### src/rtl/alu_hilo_sequencer_pkg.sv
// Shared types for the HI/LO sequencer.
// Provides:
//   - the control bundle (clock + synchronous active-high reset) and its accessors;
//   - the ALU function codes;
//   - the long-op and HI/LO-user classifiers;
//   - the sequencer FSM state type.
package alu_hilo_sequencer_pkg;

   typedef struct packed {
      logic clk;
      logic rst;
   } Data_Control_T;

   function automatic logic Data_Control_Clock(input Data_Control_T c);
      return c.clk;
   endfunction

   function automatic logic Data_Control_Reset(input Data_Control_T c);
      return c.rst;
   endfunction

   // Code 4'hF is left unassigned; any such code classifies as non-HI/LO.
   typedef enum logic [3:0] {
      ALU_NONE = 4'h0,
      ALU_ADD  = 4'h1,
      ALU_NOR  = 4'h2,
      ALU_SLL  = 4'h3,
      ALU_SRA  = 4'h4,
      ALU_SRL  = 4'h5,
      ALU_XOR  = 4'h6,
      ALU_MULU = 4'h7,
      ALU_MUL  = 4'h8,
      ALU_DIVU = 4'h9,
      ALU_DIV  = 4'hA,
      ALU_MFHI = 4'hB,
      ALU_MFLO = 4'hC,
      ALU_MTHI = 4'hD,
      ALU_MTLO = 4'hE
   } Alu_Func_T;

   function automatic logic alu_is_long_op(input Alu_Func_T f);
      case (f)
         ALU_MULU, ALU_MUL, ALU_DIVU, ALU_DIV: return 1'b1;
         default:                              return 1'b0;
      endcase
   endfunction

   function automatic logic alu_is_hilo_user(input Alu_Func_T f);
      case (f)
         ALU_MFHI, ALU_MFLO, ALU_MTHI, ALU_MTLO: return 1'b1;
         default:                               return alu_is_long_op(f);
      endcase
   endfunction

   typedef enum logic {
      ST_IDLE = 1'b0,
      ST_RUN  = 1'b1
   } state_e;

endpackage

### src/rtl/alu_hilo_timer.sv
// Loadable down-counter for the HI/LO sequencer.
// Ports:
//   clk_i   - clock
//   rst_i   - synchronous active-high reset; clears the count
//   load_i  - load DELAY; takes priority over dec_i
//   dec_i   - decrement by one; saturates at zero
//   count_o - current count
//   zero_o  - count is zero
module alu_hilo_timer
   import alu_hilo_sequencer_pkg::*;
#(
   parameter int unsigned CNT_W = 4,
   parameter int unsigned DELAY = 2
) (
   input  logic             clk_i,
   input  logic             rst_i,
   input  logic             load_i,
   input  logic             dec_i,
   output logic [CNT_W-1:0] count_o,
   output logic             zero_o
);

   logic [CNT_W-1:0] count_q;
   logic [CNT_W-1:0] count_d;

   always_comb begin
      count_d = count_q;
      if (load_i) begin
         count_d = CNT_W'(DELAY);
      end else if (dec_i && (count_q != '0)) begin
         count_d = count_q - CNT_W'(1);
      end
   end

   always_ff @(posedge clk_i) begin
      if (rst_i) begin
         count_q <= '0;
      end else begin
         count_q <= count_d;
      end
   end

   assign count_o = count_q;
   assign zero_o  = (count_q == '0);

endmodule

### src/rtl/alu_hilo_sequencer.sv
// Issue-side sequencer for the multi-cycle HI/LO unit.
//
// Launches long ops, counts their latency and stalls HI/LO users while an
// operation is in flight. It contains no datapath: the HI/LO unit is driven
// only through the start and abort pulses.
//
// Ports:
//   ctrl        - control bundle (clock, synchronous active-high reset)
//   issue_valid - instruction presented this cycle
//   func        - ALU function of the presented instruction
//   flush       - pipeline flush; aborts any in-flight operation
//   start       - launch pulse to the HI/LO unit
//   abort       - cancel pulse to the HI/LO unit
//   stall       - hold the issuing stage
//   busy        - operation in flight
//   done        - last cycle of the in-flight operation
//   remaining   - cycles left including the current one; 0 when idle
module alu_hilo_sequencer
   import alu_hilo_sequencer_pkg::*;
#(
   parameter int unsigned DELAY = 2,
   parameter int unsigned CNT_W = 4
) (
   input  Data_Control_T    ctrl,
   input  logic             issue_valid,
   input  Alu_Func_T        func,
   input  logic             flush,
   output logic             start,
   output logic             abort,
   output logic             stall,
   output logic             busy,
   output logic             done,
   output logic [CNT_W-1:0] remaining
);

   logic             clk;
   logic             rst;
   state_e           state_q;
   state_e           state_d;
   logic             load;
   logic             dec;
   logic [CNT_W-1:0] count;
   logic             zero;
   logic             last;

   assign clk  = Data_Control_Clock(ctrl);
   assign rst  = Data_Control_Reset(ctrl);
   assign last = (count == CNT_W'(1));

   alu_hilo_timer #(
      .CNT_W (CNT_W),
      .DELAY (DELAY)
   ) u_timer (
      .clk_i   (clk),
      .rst_i   (rst),
      .load_i  (load),
      .dec_i   (dec),
      .count_o (count),
      .zero_o  (zero)
   );

   always_comb begin
      state_d   = state_q;
      start     = 1'b0;
      abort     = 1'b0;
      stall     = 1'b0;
      busy      = 1'b0;
      done      = 1'b0;
      remaining = '0;
      load      = 1'b0;
      dec       = 1'b0;
      case (state_q)
         ST_IDLE: begin
            if (issue_valid && alu_is_long_op(func) && !flush && !rst) begin
               start   = 1'b1;
               load    = 1'b1;
               state_d = ST_RUN;
            end
         end
         ST_RUN: begin
            busy      = 1'b1;
            remaining = count;
            dec       = 1'b1;
            stall     = issue_valid && alu_is_hilo_user(func) && !rst;
            if (flush && !rst) begin
               abort   = 1'b1;
               state_d = ST_IDLE;
            end else begin
               done = last;
               // zero only guards against a stray RUN with an empty counter
               if (last || zero) begin
                  state_d = ST_IDLE;
               end
            end
         end
         default: state_d = ST_IDLE;
      endcase
   end

   always_ff @(posedge clk) begin
      if (rst) begin
         state_q <= ST_IDLE;
      end else begin
         state_q <= state_d;
      end
   end

endmodule
### config.mk
export PLATFORM = ihp-sg13g2
export DESIGN_NAME = alu_hilo_sequencer
export DESIGN_NICKNAME = d
export VERILOG_FILES = /design/src/rtl/alu_hilo_sequencer_pkg.sv /design/src/rtl/alu_hilo_timer.sv /design/src/rtl/alu_hilo_sequencer.sv
export SDC_FILE = /design/constraint.sdc
export NUM_CORES = 1
export LEC_CHECK = 0
export BUFFER_PORTS_ARGS = -buffer_cell sg13g2_buf_2
export CAP_MARGIN = 15
export CORE_AREA = 20 20 83 86
export DETAILED_ROUTE_END_ITERATION = 6
export DIE_AREA = 0 0 103 106
export PLACE_DENSITY = 0.43
export SETUP_SLACK_MARGIN = 0.05
export SLEW_MARGIN = 20
export SYNTH_ARGS = -nofsm -noshare
export SYNTH_HDL_FRONTEND = slang
export SYNTH_SLANG_ARGS = --single-unit
### constraint.sdc
create_clock -name ctrl -period 1.2 [get_ports ctrl]
set_input_delay 0.24 -clock ctrl [delete_from_list [all_inputs] [get_ports ctrl]]
set_output_delay 0.24 -clock ctrl [all_outputs]
set_load 0.01 [all_outputs]
### ihp-sg13g2_excerpts/config.mk
# From ihp-sg13g2/config.mk (excerpt)
# A value set with ?= is a default, which the design's own settings replace.
export DONT_USE_CELLS += \
sg13g2_lgcp_1 \
sg13g2_sighold \
sg13g2_slgcp_1 \
sg13g2_dfrbp_2
export IO_PLACER_V ?= Metal2
export IO_PLACER_H ?= Metal3
export CORE_MARGIN ?= 17.5
export PLACE_DENSITY ?= 0.65
export MIN_ROUTING_LAYER    ?= Metal2
export MAX_ROUTING_LAYER    ?= Metal5
### ihp-sg13g2_excerpts/tech.lef
# From ihp-sg13g2/lef/sg13g2_tech.lef (excerpt)
LAYER Metal2
  TYPE ROUTING ;
  DIRECTION VERTICAL ;
  PITCH 0.48 ;
  WIDTH 0.20 ;
END Metal2
LAYER Metal3
  TYPE ROUTING ;
  DIRECTION HORIZONTAL ;
  PITCH 0.42 ;
  WIDTH 0.20 ;
END Metal3
LAYER Metal4
  TYPE ROUTING ;
  DIRECTION VERTICAL ;
  PITCH 0.48 ;
  WIDTH 0.20 ;
END Metal4
LAYER Metal5
  TYPE ROUTING ;
  DIRECTION HORIZONTAL ;
  PITCH 0.42 ;
  WIDTH 0.20 ;
END Metal5
# From ihp-sg13g2/lef/sg13g2_stdcell.lef (excerpt)
SITE CoreSite
  CLASS CORE ;
  SIZE 0.48 BY 3.78 ;
END CoreSite
### ihp-sg13g2_excerpts/setRC.tcl
# From ihp-sg13g2/setRC.tcl (excerpt)
# Resistance in kohm and capacitance in pF, per um of wire. Final timing uses extracted values instead.
set_layer_rc -layer Metal2 -resistance 2.53519E-03 -capacitance 1.69121E-04
set_layer_rc -layer Metal3 -resistance 1.54329E-03 -capacitance 1.82832E-04
set_layer_rc -layer Metal4 -resistance 6.31424E-04 -capacitance 1.66454E-04
set_layer_rc -layer Metal5 -resistance 6.84051E-04 -capacitance 8.57431E-05
set_wire_rc -signal -resistance 2.07259E-03 -capacitance 1.73072E-04
set_wire_rc -clock -resistance 2.48603E-03 -capacitance 1.44812E-04
### ihp-sg13g2_excerpts/cells.lib
/* Parts of the Liberty data used for synthesis and timing (excerpt, values as in the source).
   Cells: for some kinds of gate, the type with the most instances after synthesis of run 1. The
   tables are samples, cut to their first index points. Everything else is left out. */
/* ihp-sg13g2/lib/sg13g2_stdcell_typ_1p20V_25C.lib */
library (sg13g2_stdcell_typ_1p20V_25C) {
  delay_model : table_lookup;
  capacitive_load_unit (1,pf);
  leakage_power_unit : "1pW";
  time_unit : "1ns";
  voltage_unit : "1V";
  nom_temperature : 25;
  nom_voltage : 1.2;
  operating_conditions (sg13g2_stdcell_typ_1p20V_25C) {
    process : 1;
    temperature : 25;
    voltage : 1.2;
  }
  power_lut_template (passive_POWER_7x1ds1) {
    variable_1 : input_transition_time;
  }
  cell (sg13g2_and2_1) {
    area : 9.072;
    cell_leakage_power : 137.61;
    pin (X) {
      direction : "output";
      function : "(A*B)";
    }
    pin (A) {
      direction : "input";
      capacitance : 0.00254256;
      rise_capacitance : 0.00254437;
      fall_capacitance : 0.00254074;
    }
    pin (B) {
      direction : "input";
      capacitance : 0.00253612;
      rise_capacitance : 0.0025895;
      fall_capacitance : 0.00248274;
    }
  }
  cell (sg13g2_dfrbpq_1) {
    area : 48.9888;
    cell_leakage_power : 510.516;
    pin (Q) {
      direction : "output";
      function : "IQ";
    }
    pin (CLK) {
      direction : "input";
      capacitance : 0.00276968;
      rise_capacitance : 0.00296935;
      fall_capacitance : 0.00253673;
      internal_power () {
        rise_power (passive_POWER_7x1ds1) {
          index_1 ("0.0186, 0.0966, 0.174");
          values ( \
            "0.0110468, 0.0106605, 0.0106869" \
          );
        }
      }
    }
    pin (D) {
      direction : "input";
      capacitance : 0.00141962;
      rise_capacitance : 0.00140953;
      fall_capacitance : 0.00142972;
    }
    pin (RESET_B) {
      direction : "input";
      capacitance : 0.00508666;
      rise_capacitance : 0.00509659;
      fall_capacitance : 0.00507838;
    }
    ff (IQ,IQN) {
      clear : "RESET_B'";
      clocked_on : "CLK";
      next_state : "D";
    }
  }
  cell (sg13g2_nor2b_1) {
    area : 9.072;
    cell_leakage_power : 130.258;
    pin (Y) {
      direction : "output";
      function : "!(A+!B_N)";
    }
    pin (A) {
      direction : "input";
      capacitance : 0.00292348;
      rise_capacitance : 0.00299738;
      fall_capacitance : 0.00284958;
    }
    pin (B_N) {
      direction : "input";
      capacitance : 0.00226593;
      rise_capacitance : 0.00229613;
      fall_capacitance : 0.00223574;
    }
  }
  cell (sg13g2_o21ai_1) {
    area : 9.072;
    cell_leakage_power : 126.64;
    pin (Y) {
      direction : "output";
      function : "!((A1+A2)*B1)";
    }
    pin (A1) {
      direction : "input";
      capacitance : 0.00337155;
      rise_capacitance : 0.00346418;
      fall_capacitance : 0.00327892;
    }
    pin (A2) {
      direction : "input";
      capacitance : 0.0033406;
      rise_capacitance : 0.00352754;
      fall_capacitance : 0.00315366;
    }
    pin (B1) {
      direction : "input";
      capacitance : 0.00320963;
      rise_capacitance : 0.00329962;
      fall_capacitance : 0.00311964;
    }
  }
}
---- Word level (Yosys, flattened, before mapping) ----
Index checks and enable logic that the tools add are counted.
storage, ports and cells
  bits in registers ....................... 5
  input port bits ......................... 8
  output and inout bits ................... 9
  word-level logic and storage cells ...... 48
cells by class
  add/sub/neg operators ................... 1
  equality and inequality tests ........... 9
  mux-type cells .......................... 18
  bitwise logic cells ..................... 1
  reductions and logical operators ........ 16
operators with widths
  kind                                               number
  == test 4 bit (second input constant)              7
  2-to-1 mux 1 bit                                   14
  OR reduction 4 bit                                 2
  logical AND 1 bit                                  7
  == test 4 x 1 -> 1 bit (second input constant)     1
  == test 4 x 3 -> 1 bit (second input constant)     1
  logical NOT 4 bit                                  1
  2-to-1 mux 2 bit                                   2
  2-to-1 mux 4 bit                                   1
  nonzero test 4 bit                                 1
  subtractor 4 x 1 -> 4 bit (second input constant)  1
  logical NOT 1 bit                                  2
  case mux 1 bit (2 select lines)                    1
  nonzero test 2 bit                                 1
  OR reduction 2 bit                                 1
  logical OR 1 bit                                   1
  NOT 1 bit                                          1

---- Longest topological paths before layout ----
Gate-level depths: netlist of run 1.
  depth in word-level cells ............... 10
  depth in mapped cells ................... 5
  mapped depth without buffers ............ 4

---- By module ----
Synthesis of run 1 repeated with hierarchy kept, for this count alone.
unflattened totals
  cells, all modules ...................... 48
  area total of the unflattened synthesis .. 653.2 um^2
by module, submodules not included
  module              times used  cells each  area an instance (um^2)  seq. area each (um^2)
  alu_hilo_timer      1           22          368.3                    196.0
  alu_hilo_sequencer  1           26          284.9                    49.0

---- Worst setup path after synthesis of run 1 ----
OpenSTA, ideal clock, no wires.
  kind .................................... input-to-output
  from .................................... input func[2]
  to ...................................... output start
  arrival time ............................ 0.629 ns
  path slack .............................. 0.331 ns
  cell stages on the path ................. 4
  cell sequence ........................... nor2b_1 -> mux2_1 -> nand2_1 -> nor2_1
on the way
  cells in the longest elaborated chain, start to end .. 9
  elaborated cells on any way between the ends .. 12
  classes of those cells .................. eq/ne (4); mux (4); reduce/logical (4)
RTL lines
  what                                                            line                          RTL
  start: declaration                                              alu_hilo_sequencer.sv:26      input Alu_Func_T func,
  == test 4 x 3 -> 1 bit / == test 4 bit (equally long branches)  alu_hilo_sequencer_pkg.sv:42  case (f)
  OR reduction 4 bit *                                            alu_hilo_sequencer_pkg.sv:42
  2-to-1 mux 1 bit *                                              alu_hilo_sequencer_pkg.sv:42
  2-to-1 mux 1 bit *                                              alu_hilo_sequencer.sv:72      case (state_q)
  logical AND 1 bit * (3 in series)                               alu_hilo_sequencer.sv:74      if (issue_valid && alu_is_long_op(func) && !flush && !rst) begin
  2-to-1 mux 1 bit *                                              alu_hilo_sequencer.sv:74
  2-to-1 mux 1 bit *                                              alu_hilo_sequencer.sv:72
  end: declaration                                                alu_hilo_sequencer.sv:28      output logic start,
Mark *: on every way between the ends. The rest lies on a longest branch, timed or not. The select of a mux whose other input is x is not followed.

---- Use of the excerpt's cells after synthesis of run 1 ----
instances and area
  cell type                      number  total area (um^2)
  and2_1                         7       63.5
  dfrbpq_1                       5       244.9
  nor2b_1                        4       36.3
  o21ai_1                        4       36.3
  types not in the excerpt (20)  26      286.6
  total                          46      667.7

==> results of run 1 <==
critical path, cell delays in order:
cell     delay, ps
buf_16          60
buf_8           70
nor2b_1         50
buf_2           80
buf_2           70
and3_1         100
buf_2           80
cells in the final DEF, fill, tap and decap left out, types with 2 or more instances in the layout:
cell	instances
a21oi_1	2
and2_1	7
and3_1	2
buf_1	10
buf_16	2
buf_2	25
dfrbpq_1	4
inv_1	2
nand2_1	2
nand2b_1	3
nor2b_1	4
o21ai_1	4
or2_1	2
tiehi	5
registers in the layout (all words and copies together), names as in the netlist:
register and cells:
state_q 1, u_timer.count_o 4
cell families (layout without fill, tap and decap cells):
group,after synthesis,after routing
multiplexers,1,1
XOR/XNOR,1,1
AO/OA/AOI/OAI,9,9
AND/OR/NAND/NOR,27,27
buffers and inverters,2,41
flip-flops,5,5
other,1,5
layout make-up:
cell class / count / area (um^2)
clock buffer: 27 / 321.1
clock inverter: 1 / 5.443
fill: 288 / 2665
inverter: 1 / 5.443
multi-input combinational: 38 / 386.5
sequential: 5 / 246.8
tie: 5 / 36.29
timing repair buffer: 12 / 107.1
per-stage QoR:
stage / cells / total power, mW / setup TNS (ps)
5_1_grt: 89 / 1.060 / -705.3
3_3_place_gp: 65 / 0.3285 / 0
3_5_place_dp: 65 / 0.3292 / 0
6_report: 89 / 1.008 / -484.1
4_1_cts: 89 / 0.8864 / -422.8
2_1_floorplan: 50 / 0.3141 / 0
report_power, final:
| group | total [mW] | internal [mW] | switching (mW) |
|---|---|---|---|
| Sequential | 0.250 | 0.242 | 0.00828 |
| Combinational | 0.0455 | 0.0241 | 0.0214 |
| Clock | 0.712 | 0.518 | 0.194 |
final timing paths:
path	slack, ps	depth (start not counted)	endpoint
setup reg to reg	350	6	u_timer.count_o[3]
hold reg to reg	310	1	u_timer.count_o[3]
setup / recovery	-150	7	stall
hold / removal	190	5	u_timer.count_o[1]
repair_timing:
item | CTS | global route
endpoints found under the setup margin | 4 | 7
pin swaps | 4 | 4
gates resized for setup | 3 | 4
setup buffers | 6 | 1
per-layer routing:
layer | up-vias | part of all wire [%] | track usage, %
Metal1 | 237 | - | -
Metal2 | 163 | 46 | 6.989
Metal3 | 8 | 52 | 5.859
Metal4 | 0 | 2.0 | 0
Metal5 | - | 0 | 0
==> metrics.yaml, run 1 <==
status: "finished, violations left"
violations: "negative setup slack"
cp_data_arrival_time_ps: 1110
numPortBuffers: 15
grt_remaining_overflow: 0
hp-class: "clk -> reg"
core-area_um2: 3774
cp-end-kind: "output pin"
setup_slack_ps: -146.5
holdBufCountCts: 0
design_area_um2: 1109
die_area_um2: 10920
fp-row-count: 16
gp_congestion: 0.5528
setup.worst_path.class: "clk -> out"
synth_comb_area_leader: "simple AND/OR/NAND/NOR gates"
ir_worst_vdd_mv: 3.314
cp.required_ps: 960
synth_seq_cells: 5
synth_common_cells: "and2_1, dfrbpq_1, nor2b_1, o21ai_1, nand2b_1"
die_w_um: 103
p_per_area_nw_per_um2: 909.3
drv_cap: 0
finClkSkew_ps: 3.370
drt-metal2-wl_um: 862
route.antenna.remaining_nets: 0
synth_top_area_share_pct: 36.69
firstDrtPassIters: 4
yosys.area.top_type: "dfrbpq_1"
final_hold_viol_count: 0
avgSynthCellArea_um2: 14.52
synth.distinct_cells: 24
path_clk_slew_ps: 40
synth_mux_area_share_pct: 2.718
ys_warn_count: 1
nWellTaps: 0
routed_via_density: 4.584
worst_setup_path_start_kind: "clock port"
fin_util_pct: 29.38
min_from: "ctrl[0]"
slew_headroom_pct: 94.37
fin_worst_hold_slack_ps: 186.4
synth_xor_area_share_pct: 2.174
grt_pass1_wl_mm: 2.930
p_leak_nw: 168.0
antenna_found_initial: 0
grt_max_degree: 8
r2r_start: "state_q"
synth_compound_area_share_pct: 14.13
grt_pass1_vias: 465
dpl-instance-area_um2: 816.5
pre_cts_slack_ps: 105.0
synthCells: 46
cts_tree: "built"
routed_wl_mm: 1.866
layout-drive-gt1-share_pct: 38.20
drtIter0Drc: 24
synth-seq-area-share_pct: 36.69
finalNetCount: 94
finalSetupViolations: 5
wl_metal3_um: 966
start_util_pct: 17.69
area_growth_pct: 66.03
drv_fanout: 0
drc: 0
clkLatencyLatePin_ps: 140
synth.most_common_cell: "and2_1"
cp_max_fo: 2
wl_metal4_um: 37
worstMarginPinSlew_ps: 141.1
synth_area_leaders: "dfrbpq_1, and2_1, nor2b_1, o21ai_1, nand2b_1"
num_antenna_cells: 0
die-height_um: 106
grt_util_all_layers_pct: 3.179
synthFlopType: "dfrbpq_1"
vias: 408
rsz0062_at_grt: "yes"
cp-startpoint: "ctrl[0]"
yosys.area_share.simple_pct: 38.86
finalMaxSlewViolations: 0
synth_area_um2: 667.7
wl_per_cell_um: 20.97
io_pins: 17
Note: power is estimated with default switching activity, not from simulation.
==> inputs of run 2 (changes only) <==
Clock period 1.2 ns to 1.7 ns, I/O delays scaled along.
==> run 2 against run 1 <==
Net effect:
- non-clock buffer count unchanged
- first-iteration DRC count grew 46%
- clock skew hardly changed
- die area is the same
- largest power group unchanged
- sequential power fell by 30%
- the run still ends with negative setup slack unresolved
- count of clock-buffer cells in the layout shrank 1
- hold slack lost 80 ps
- flip-flop and latch count unchanged
- critical path depth unchanged
- worst setup slack gained 140 ps
- combinational power fell by 26%
- critical endpoint unchanged
==> metrics.yaml, run 2 (synthesis results as in run 1) <==
die-height_um: 106
hpwlAfterDp_mm: 1.160
path_clk_slew_ps: 40
setup_slack_ps: -3.965
area_growth_pct: 65.49
p_per_area_nw_per_um2: 634.1
grt_max_degree: 9
drt-metal2-wl_um: 830
fin_util_pct: 29.28
finalNetCount: 93
firstDrtPassIters: 4
start_util_pct: 17.69
wl_per_cell_um: 20.65
drv_fanout: 0
rsz0062_at_grt: "yes"
layout_common_cells: "buf_2, buf_1, and2_1"
violations: "negative setup slack"
gp_congestion: 0.5537
worstMarginPinSlew_ps: 147.5
num_antenna_cells: 0
cp_max_fo: 3
slew_headroom_pct: 94.12
p_leak_nw: 170.7
cp_data_arrival_time_ps: 1360
core-area_um2: 3774
grt_pass1_wl_mm: 2.721
antenna_found_initial: 0
wl_metal3_um: 978
numPortBuffers: 15
largest_reg_flops: 4
die_area_um2: 10920
grt_pass1_vias: 419
finClkSkew_ps: 3.526
drtIter0Drc: 35
cp.required_ps: 1360
drv_cap: 0
ir_worst_vdd_mv: 3.821
io_pins: 17
fin_worst_hold_slack_ps: 106.8
die_w_um: 103
routed_wl_mm: 1.817
grt_util_all_layers_pct: 3.005
clkLatencyLatePin_ps: 140
nWellTaps: 0
worst_setup_path_start_kind: "clock port"
layout-drive-gt1-share_pct: 39.77
finalMaxSlewViolations: 0
cts_tree: "built"
finalSetupViolations: 1
fp-row-count: 16
setup.worst_path.class: "clk -> out"
hp-class: "clk -> reg"
routed_via_density: 4.636
timing.setup.tns_ps: -3.965
grt_remaining_overflow: 0
cp-end-kind: "output pin"
vias: 408
route.antenna.remaining_nets: 0
final_common_cell: "buf_2"
final_hold_viol_count: 0
status: "finished, violations left"
wl_metal4_um: 7
drc: 0
## run 2: changes by cell type in the layout (fill, tap and decap cells not counted), sizes merged
cell,change
buf,-1
## run 2: worst max-delay path, cell delays in order
cell     delay (ps)
buf_16           60
buf_16           60
nor2b_1          50
buf_2            80
buf_2            70
and3_1          100
buf_2            80
## run 2: repair_timing
item,CTS,global route
setup buffers,3,1
pin swaps,2,1
setup endpoints to repair,3,3
gates resized for setup,3,3
hold buffers,0,0
## run 2: layout make-up
cell class | instances | area [um^2]
sequential | 5 | 244.9
timing repair buffer | 12 | 107.1
clock inverter | 1 | 5.443
clock buffer | 26 | 315.7
fill | 276 | 2669
inverter | 1 | 5.443
tie | 5 | 36.29
multi-input combinational | 38 | 390.1
## run 2: metal layers
| layer | up-vias | track usage, % | part of all wire (%) |
|---|---|---|---|
| Metal3 | 2 | 5.958 | 54 |
| Metal4 | 0 | 0 | 0.39 |
| Metal1 | 233 | - | - |
| Metal2 | 173 | 6.023 | 46 |
| Metal5 | - | 0 | 0 |
## run 2: path summary, 6_finish.rpt
path,slack [ps],start,end,cells after the start
setup / recovery,-4,ctrl[0],stall,7
hold / removal,110,ctrl[0],u_timer.count_o[1],4
setup reg to reg,780,state_q,u_timer.count_o[2],5
hold reg to reg,310,u_timer.count_o[3],u_timer.count_o[3],1
## run 2: stage by stage
| step | setup WS, ps | area [um^2] | cells | total power [mW] |
|---|---|---|---|---|
| detailed placement | 255.3 | 816.5 | 65 | 0.2319 |
| floorplan | 306.7 | 696.7 | 50 | 0.2217 |
| finish | -3.965 | 1105 | 88 | 0.7007 |
| CTS | -8.639 | 1058 | 87 | 0.6033 |
| global route | -44.65 | 1105 | 88 | 0.7393 |
| global placement | 255.2 | 816.5 | 65 | 0.2318 |
## run 2: power breakdown
| part | switching, mW | total (mW) | internal (mW) |
|---|---|---|---|
| Sequential | 0.00462 | 0.175 | 0.170 |
| Combinational | 0.0166 | 0.0336 | 0.0170 |
| Clock | 0.133 | 0.492 | 0.358 |
==> inputs of run 3 (changes only) <==
Settings changed: ABC_AREA from default to 1, CTS_CLUSTER_DIAMETER from default to 80, PLACE_DENSITY 0.43 to 0.45, RECOVER_POWER from default to 100.
==> run 3 against run 2 <==
Net effect:
- the flow now stops in global routing
- synthesized cell count up 28%
- area after synthesis up 9.8%
==> metrics.yaml, run 3 <==
synthFlopType: "dfrbpq_1"
gp_congestion: 0.4804
error: "[ERROR GRT-0232] Routing congestion too high. Check the congestion heatmap in the GUI."
die-height_um: 106
holdBufCountCts: 0
grt_util_all_layers_pct: 1266
ys_warn_count: 1
start_util_pct: 19.42
io_pins: 17
avgSynthCellArea_um2: 12.42
grt_remaining_overflow: 131000
synth_common_cells: "inv_1, nand2_1, a21oi_1, dfrbpq_1"
placedCellCount: 79
pre_cts_slack_ps: 150.5
synth-seq-area-share_pct: 33.42
stop_stage: "global routing"
yosys.area.top_type: "dfrbpq_1"
die_w_um: 103
numPortBuffers: 15
hpwlAfterDp_mm: 1.360
synth_area_leaders: "dfrbpq_1, nand2_1, inv_1, a21oi_1, nand2_2"
synth_top_area_share_pct: 33.42
fp-row-count: 16
grt_max_degree: 8
synth.distinct_cells: 19
synthCells: 59
status: "did not finish"
synth_area_um2: 733.0
synth_seq_cells: 5
-- run 3: changes by cell type after synthesis, sizes merged, moves of 4 or more --
cell,previous run,this run
and2,7,0
nor2,2,8
inv,1,11
o21ai,4,0
nand2,3,13
-- run 3: cell families after synthesis --
group | Yosys count | synth area share (%)
AOI/OAI and AO/OA | 5 | 6.188
and+or+nand+nor | 37 | 50.25
other | 1 | 0.9901
DFF | 5 | 33.42
buffers and inverters | 11 | 9.158
-- run 3: metal layers --
metal   overflow  track usage, %
Metal5         0         0.03341
Metal4         0               0
Metal3    131000            4319
Metal2         0           10.85
-- run 3: what timing repair did --
action | CTS
pin swaps | 4
setup endpoints to repair | 8
resized for setup | 9
setup buffers | 31
-- run 3: per-stage QoR --
step | area [um^2] | hold WS, ps
after floorplan | 762.0 | 52.72
after global placement | 905.4 | 52.72
after detailed placement | 905.4 | 52.72
after CTS | 1315 | 39.08
==> inputs of run 4 (changes only) <==
Settings changed: CORE_AREA 20 20 83 86 to 20 20 111 114, CTS_CLUSTER_DIAMETER 80 to default, DIE_AREA 0 0 103 106 to 0 0 131 134, PLACE_DENSITY 0.45 to default, PLACE_DENSITY_LB_ADDON from default to 0.15, SETUP_SLACK_MARGIN 0.05 to default.
==> run 4 against run 3 <==
Net effect:
- the flow now finishes, with violations (negative setup slack)
- area after synthesis unchanged
- synthesized cell count unchanged
==> metrics.yaml, run 4 <==
worstMarginPinSlew_ps: 234.6
wl_metal3_mm: 1.047
rsz0062_at_grt: "yes"
drc: 0
pre_cts_slack_ps: 150.2
fin_worst_hold_slack_ps: 49.29
yosys.area_share.simple_pct: 50.25
finalNetCount: 118
routed_via_density: 4.439
grt_pass1_wl_mm: 3.787
design_area_um2: 1308
die_area_um2: 17550
grt_remaining_overflow: 0
wl_per_cell_um: 20.98
p_leak_nw: 432.8
worst_setup_path_start_kind: "clock port"
slew_headroom_pct: 90.64
min_to: "u_timer.count_o[1]"
synth_comb_area_leader: "simple AND/OR/NAND/NOR gates"
cp-end-kind: "output pin"
fillers: 639
layout-drive-gt1-share_pct: 40.35
reg2reg_depth: 9
avgSynthCellArea_um2: 12.42
hp-class: "clk -> reg"
path_clk_slew_ps: 30
timing.setup.tns_ps: -215.2
antenna_found_initial: 0
stdcell_count: 114
fp-row-count: 24
drtIter0Drc: 23
violations: "negative setup slack"
holdBufCountCts: 0
gp_congestion: 0.4607
ir_worst_vdd_mv: 2.214
p_per_area_nw_per_um2: 615.4
cp_data_arrival_time_ps: 1530
placedCellCount: 79
largest_reg_flops: 4
whs_path_depth: 3
route.antenna.remaining_nets: 0
dpl-instance-area_um2: 905.4
cts_tree: "built"
grt_max_degree: 9
finalMaxSlewViolations: 0
synth_mux_area_share_pct: 0
cp.required_ps: 1360
vias: 506
highest_layer: "Metal3"
synth-seq-area-share_pct: 33.42
synth_top_area_share_pct: 33.42
nWellTaps: 0
grt_util_all_layers_pct: 2.625
clkLatencyLatePin_ps: 160
r2r_setup_slack_ps: 700
area_growth_pct: 78.46
routed_wl_mm: 2.392
cp_max_fo: 2
r2r_start: "state_q"
firstDrtPassIters: 2
grt_pass1_vias: 601
finalSetupViolations: 2
die-height_um: 134
ys_warn_count: 1
synth.distinct_cells: 19
io_pins: 17
synth_xor_area_share_pct: 0
drt-metal2-wl_mm: 1.345
synth_common_cells: "inv_1, nand2_1, a21oi_1, dfrbpq_1"
core-area_um2: 8230
setup_slack_ps: -167.1
numPortBuffers: 15
reg2reg_to: "u_timer.count_o[1]"
status: "finished, violations left"
drv_fanout: 0
yosys.area.top_type: "dfrbpq_1"
layout_common_cells: "buf_4, buf_1, inv_1"
synth_seq_cells: 5
setup.worst_path.class: "clk -> out"
synth_area_leaders: "dfrbpq_1, nand2_1, inv_1, a21oi_1, nand2_2"
final_hold_viol_count: 0
synthFlopType: "dfrbpq_1"
drv_cap: 0
synth_compound_area_share_pct: 6.188
fin_util_pct: 15.90
min_from: "ctrl[0]"
start_util_pct: 8.907
hpwlAfterDp_mm: 1.599
num_antenna_cells: 0
wl_metal4_um: 0
synth_area_um2: 733.0
finClkSkew_ps: 0.2803
die_w_um: 131
power_mw: 0.8050
synthCells: 59
-- run 4: worst max-delay path by stage --
stage / from / to / slack [ps] / depth (start not counted)
after global routing: ctrl[0] / start / -220 / 9
after global placement: ctrl[0] / start / 150 / 5
final: ctrl[0] / start / -170 / 9
after CTS: ctrl[0] / start / -200 / 9
after detailed placement: ctrl[0] / start / 150 / 5
after floorplan: ctrl[0] / start / 210 / 4
-- run 4: power breakdown --
group | internal, mW | total [mW] | switching (mW)
sequential | 0.168 | 0.173 | 0.00482
combinational | 0.0110 | 0.0297 | 0.0187
clock | 0.395 | 0.602 | 0.206
total | 0.575 | 0.805 | 0.230
-- run 4: area by class of cell --
class	instances	area, um^2	share of cell area (%)
Clock buffer	34	411.9	31.48
Multi-Input combinational cell	42	408.2	31.21
Sequential cell	5	244.9	18.72
Timing Repair Buffer	12	96.16	7.351
Inverter	10	56.25	4.300
Clock inverter	6	54.43	4.161
Tie cell	5	36.29	2.774
-- run 4: what timing repair did --
item | 4_1_cts | 5_1_grt
endpoints found under the setup margin | 7 | 6
resized for setup | 4 | 2
setup buffers | 24 | 1
endpoints found under the hold margin | 0 | 0
pin swaps | 3 | 1
-- run 4: cells by family after synthesis --
family                 Yosys count
and+or+nand+nor                 37
buffers and inverters           11
AOI/OAI and AO/OA                5
DFF                              5
other                            1
-- run 4: critical path: stages --
cell,delay [ps]
buf_4,70
buf_8,70
inv_4,20
nand2_2,40
buf_4,70
nor3_2,90
buf_4,120
nor2b_2,100
buf_2,90
-- run 4: per-layer routing --
metal | vias to the layer above | global-route usage, %
Metal2 | 215 | 6.592
Metal3 | 0 | 4.234
Metal1 | 291 | -
Metal4 | 0 | 0
Metal5 | - | 0
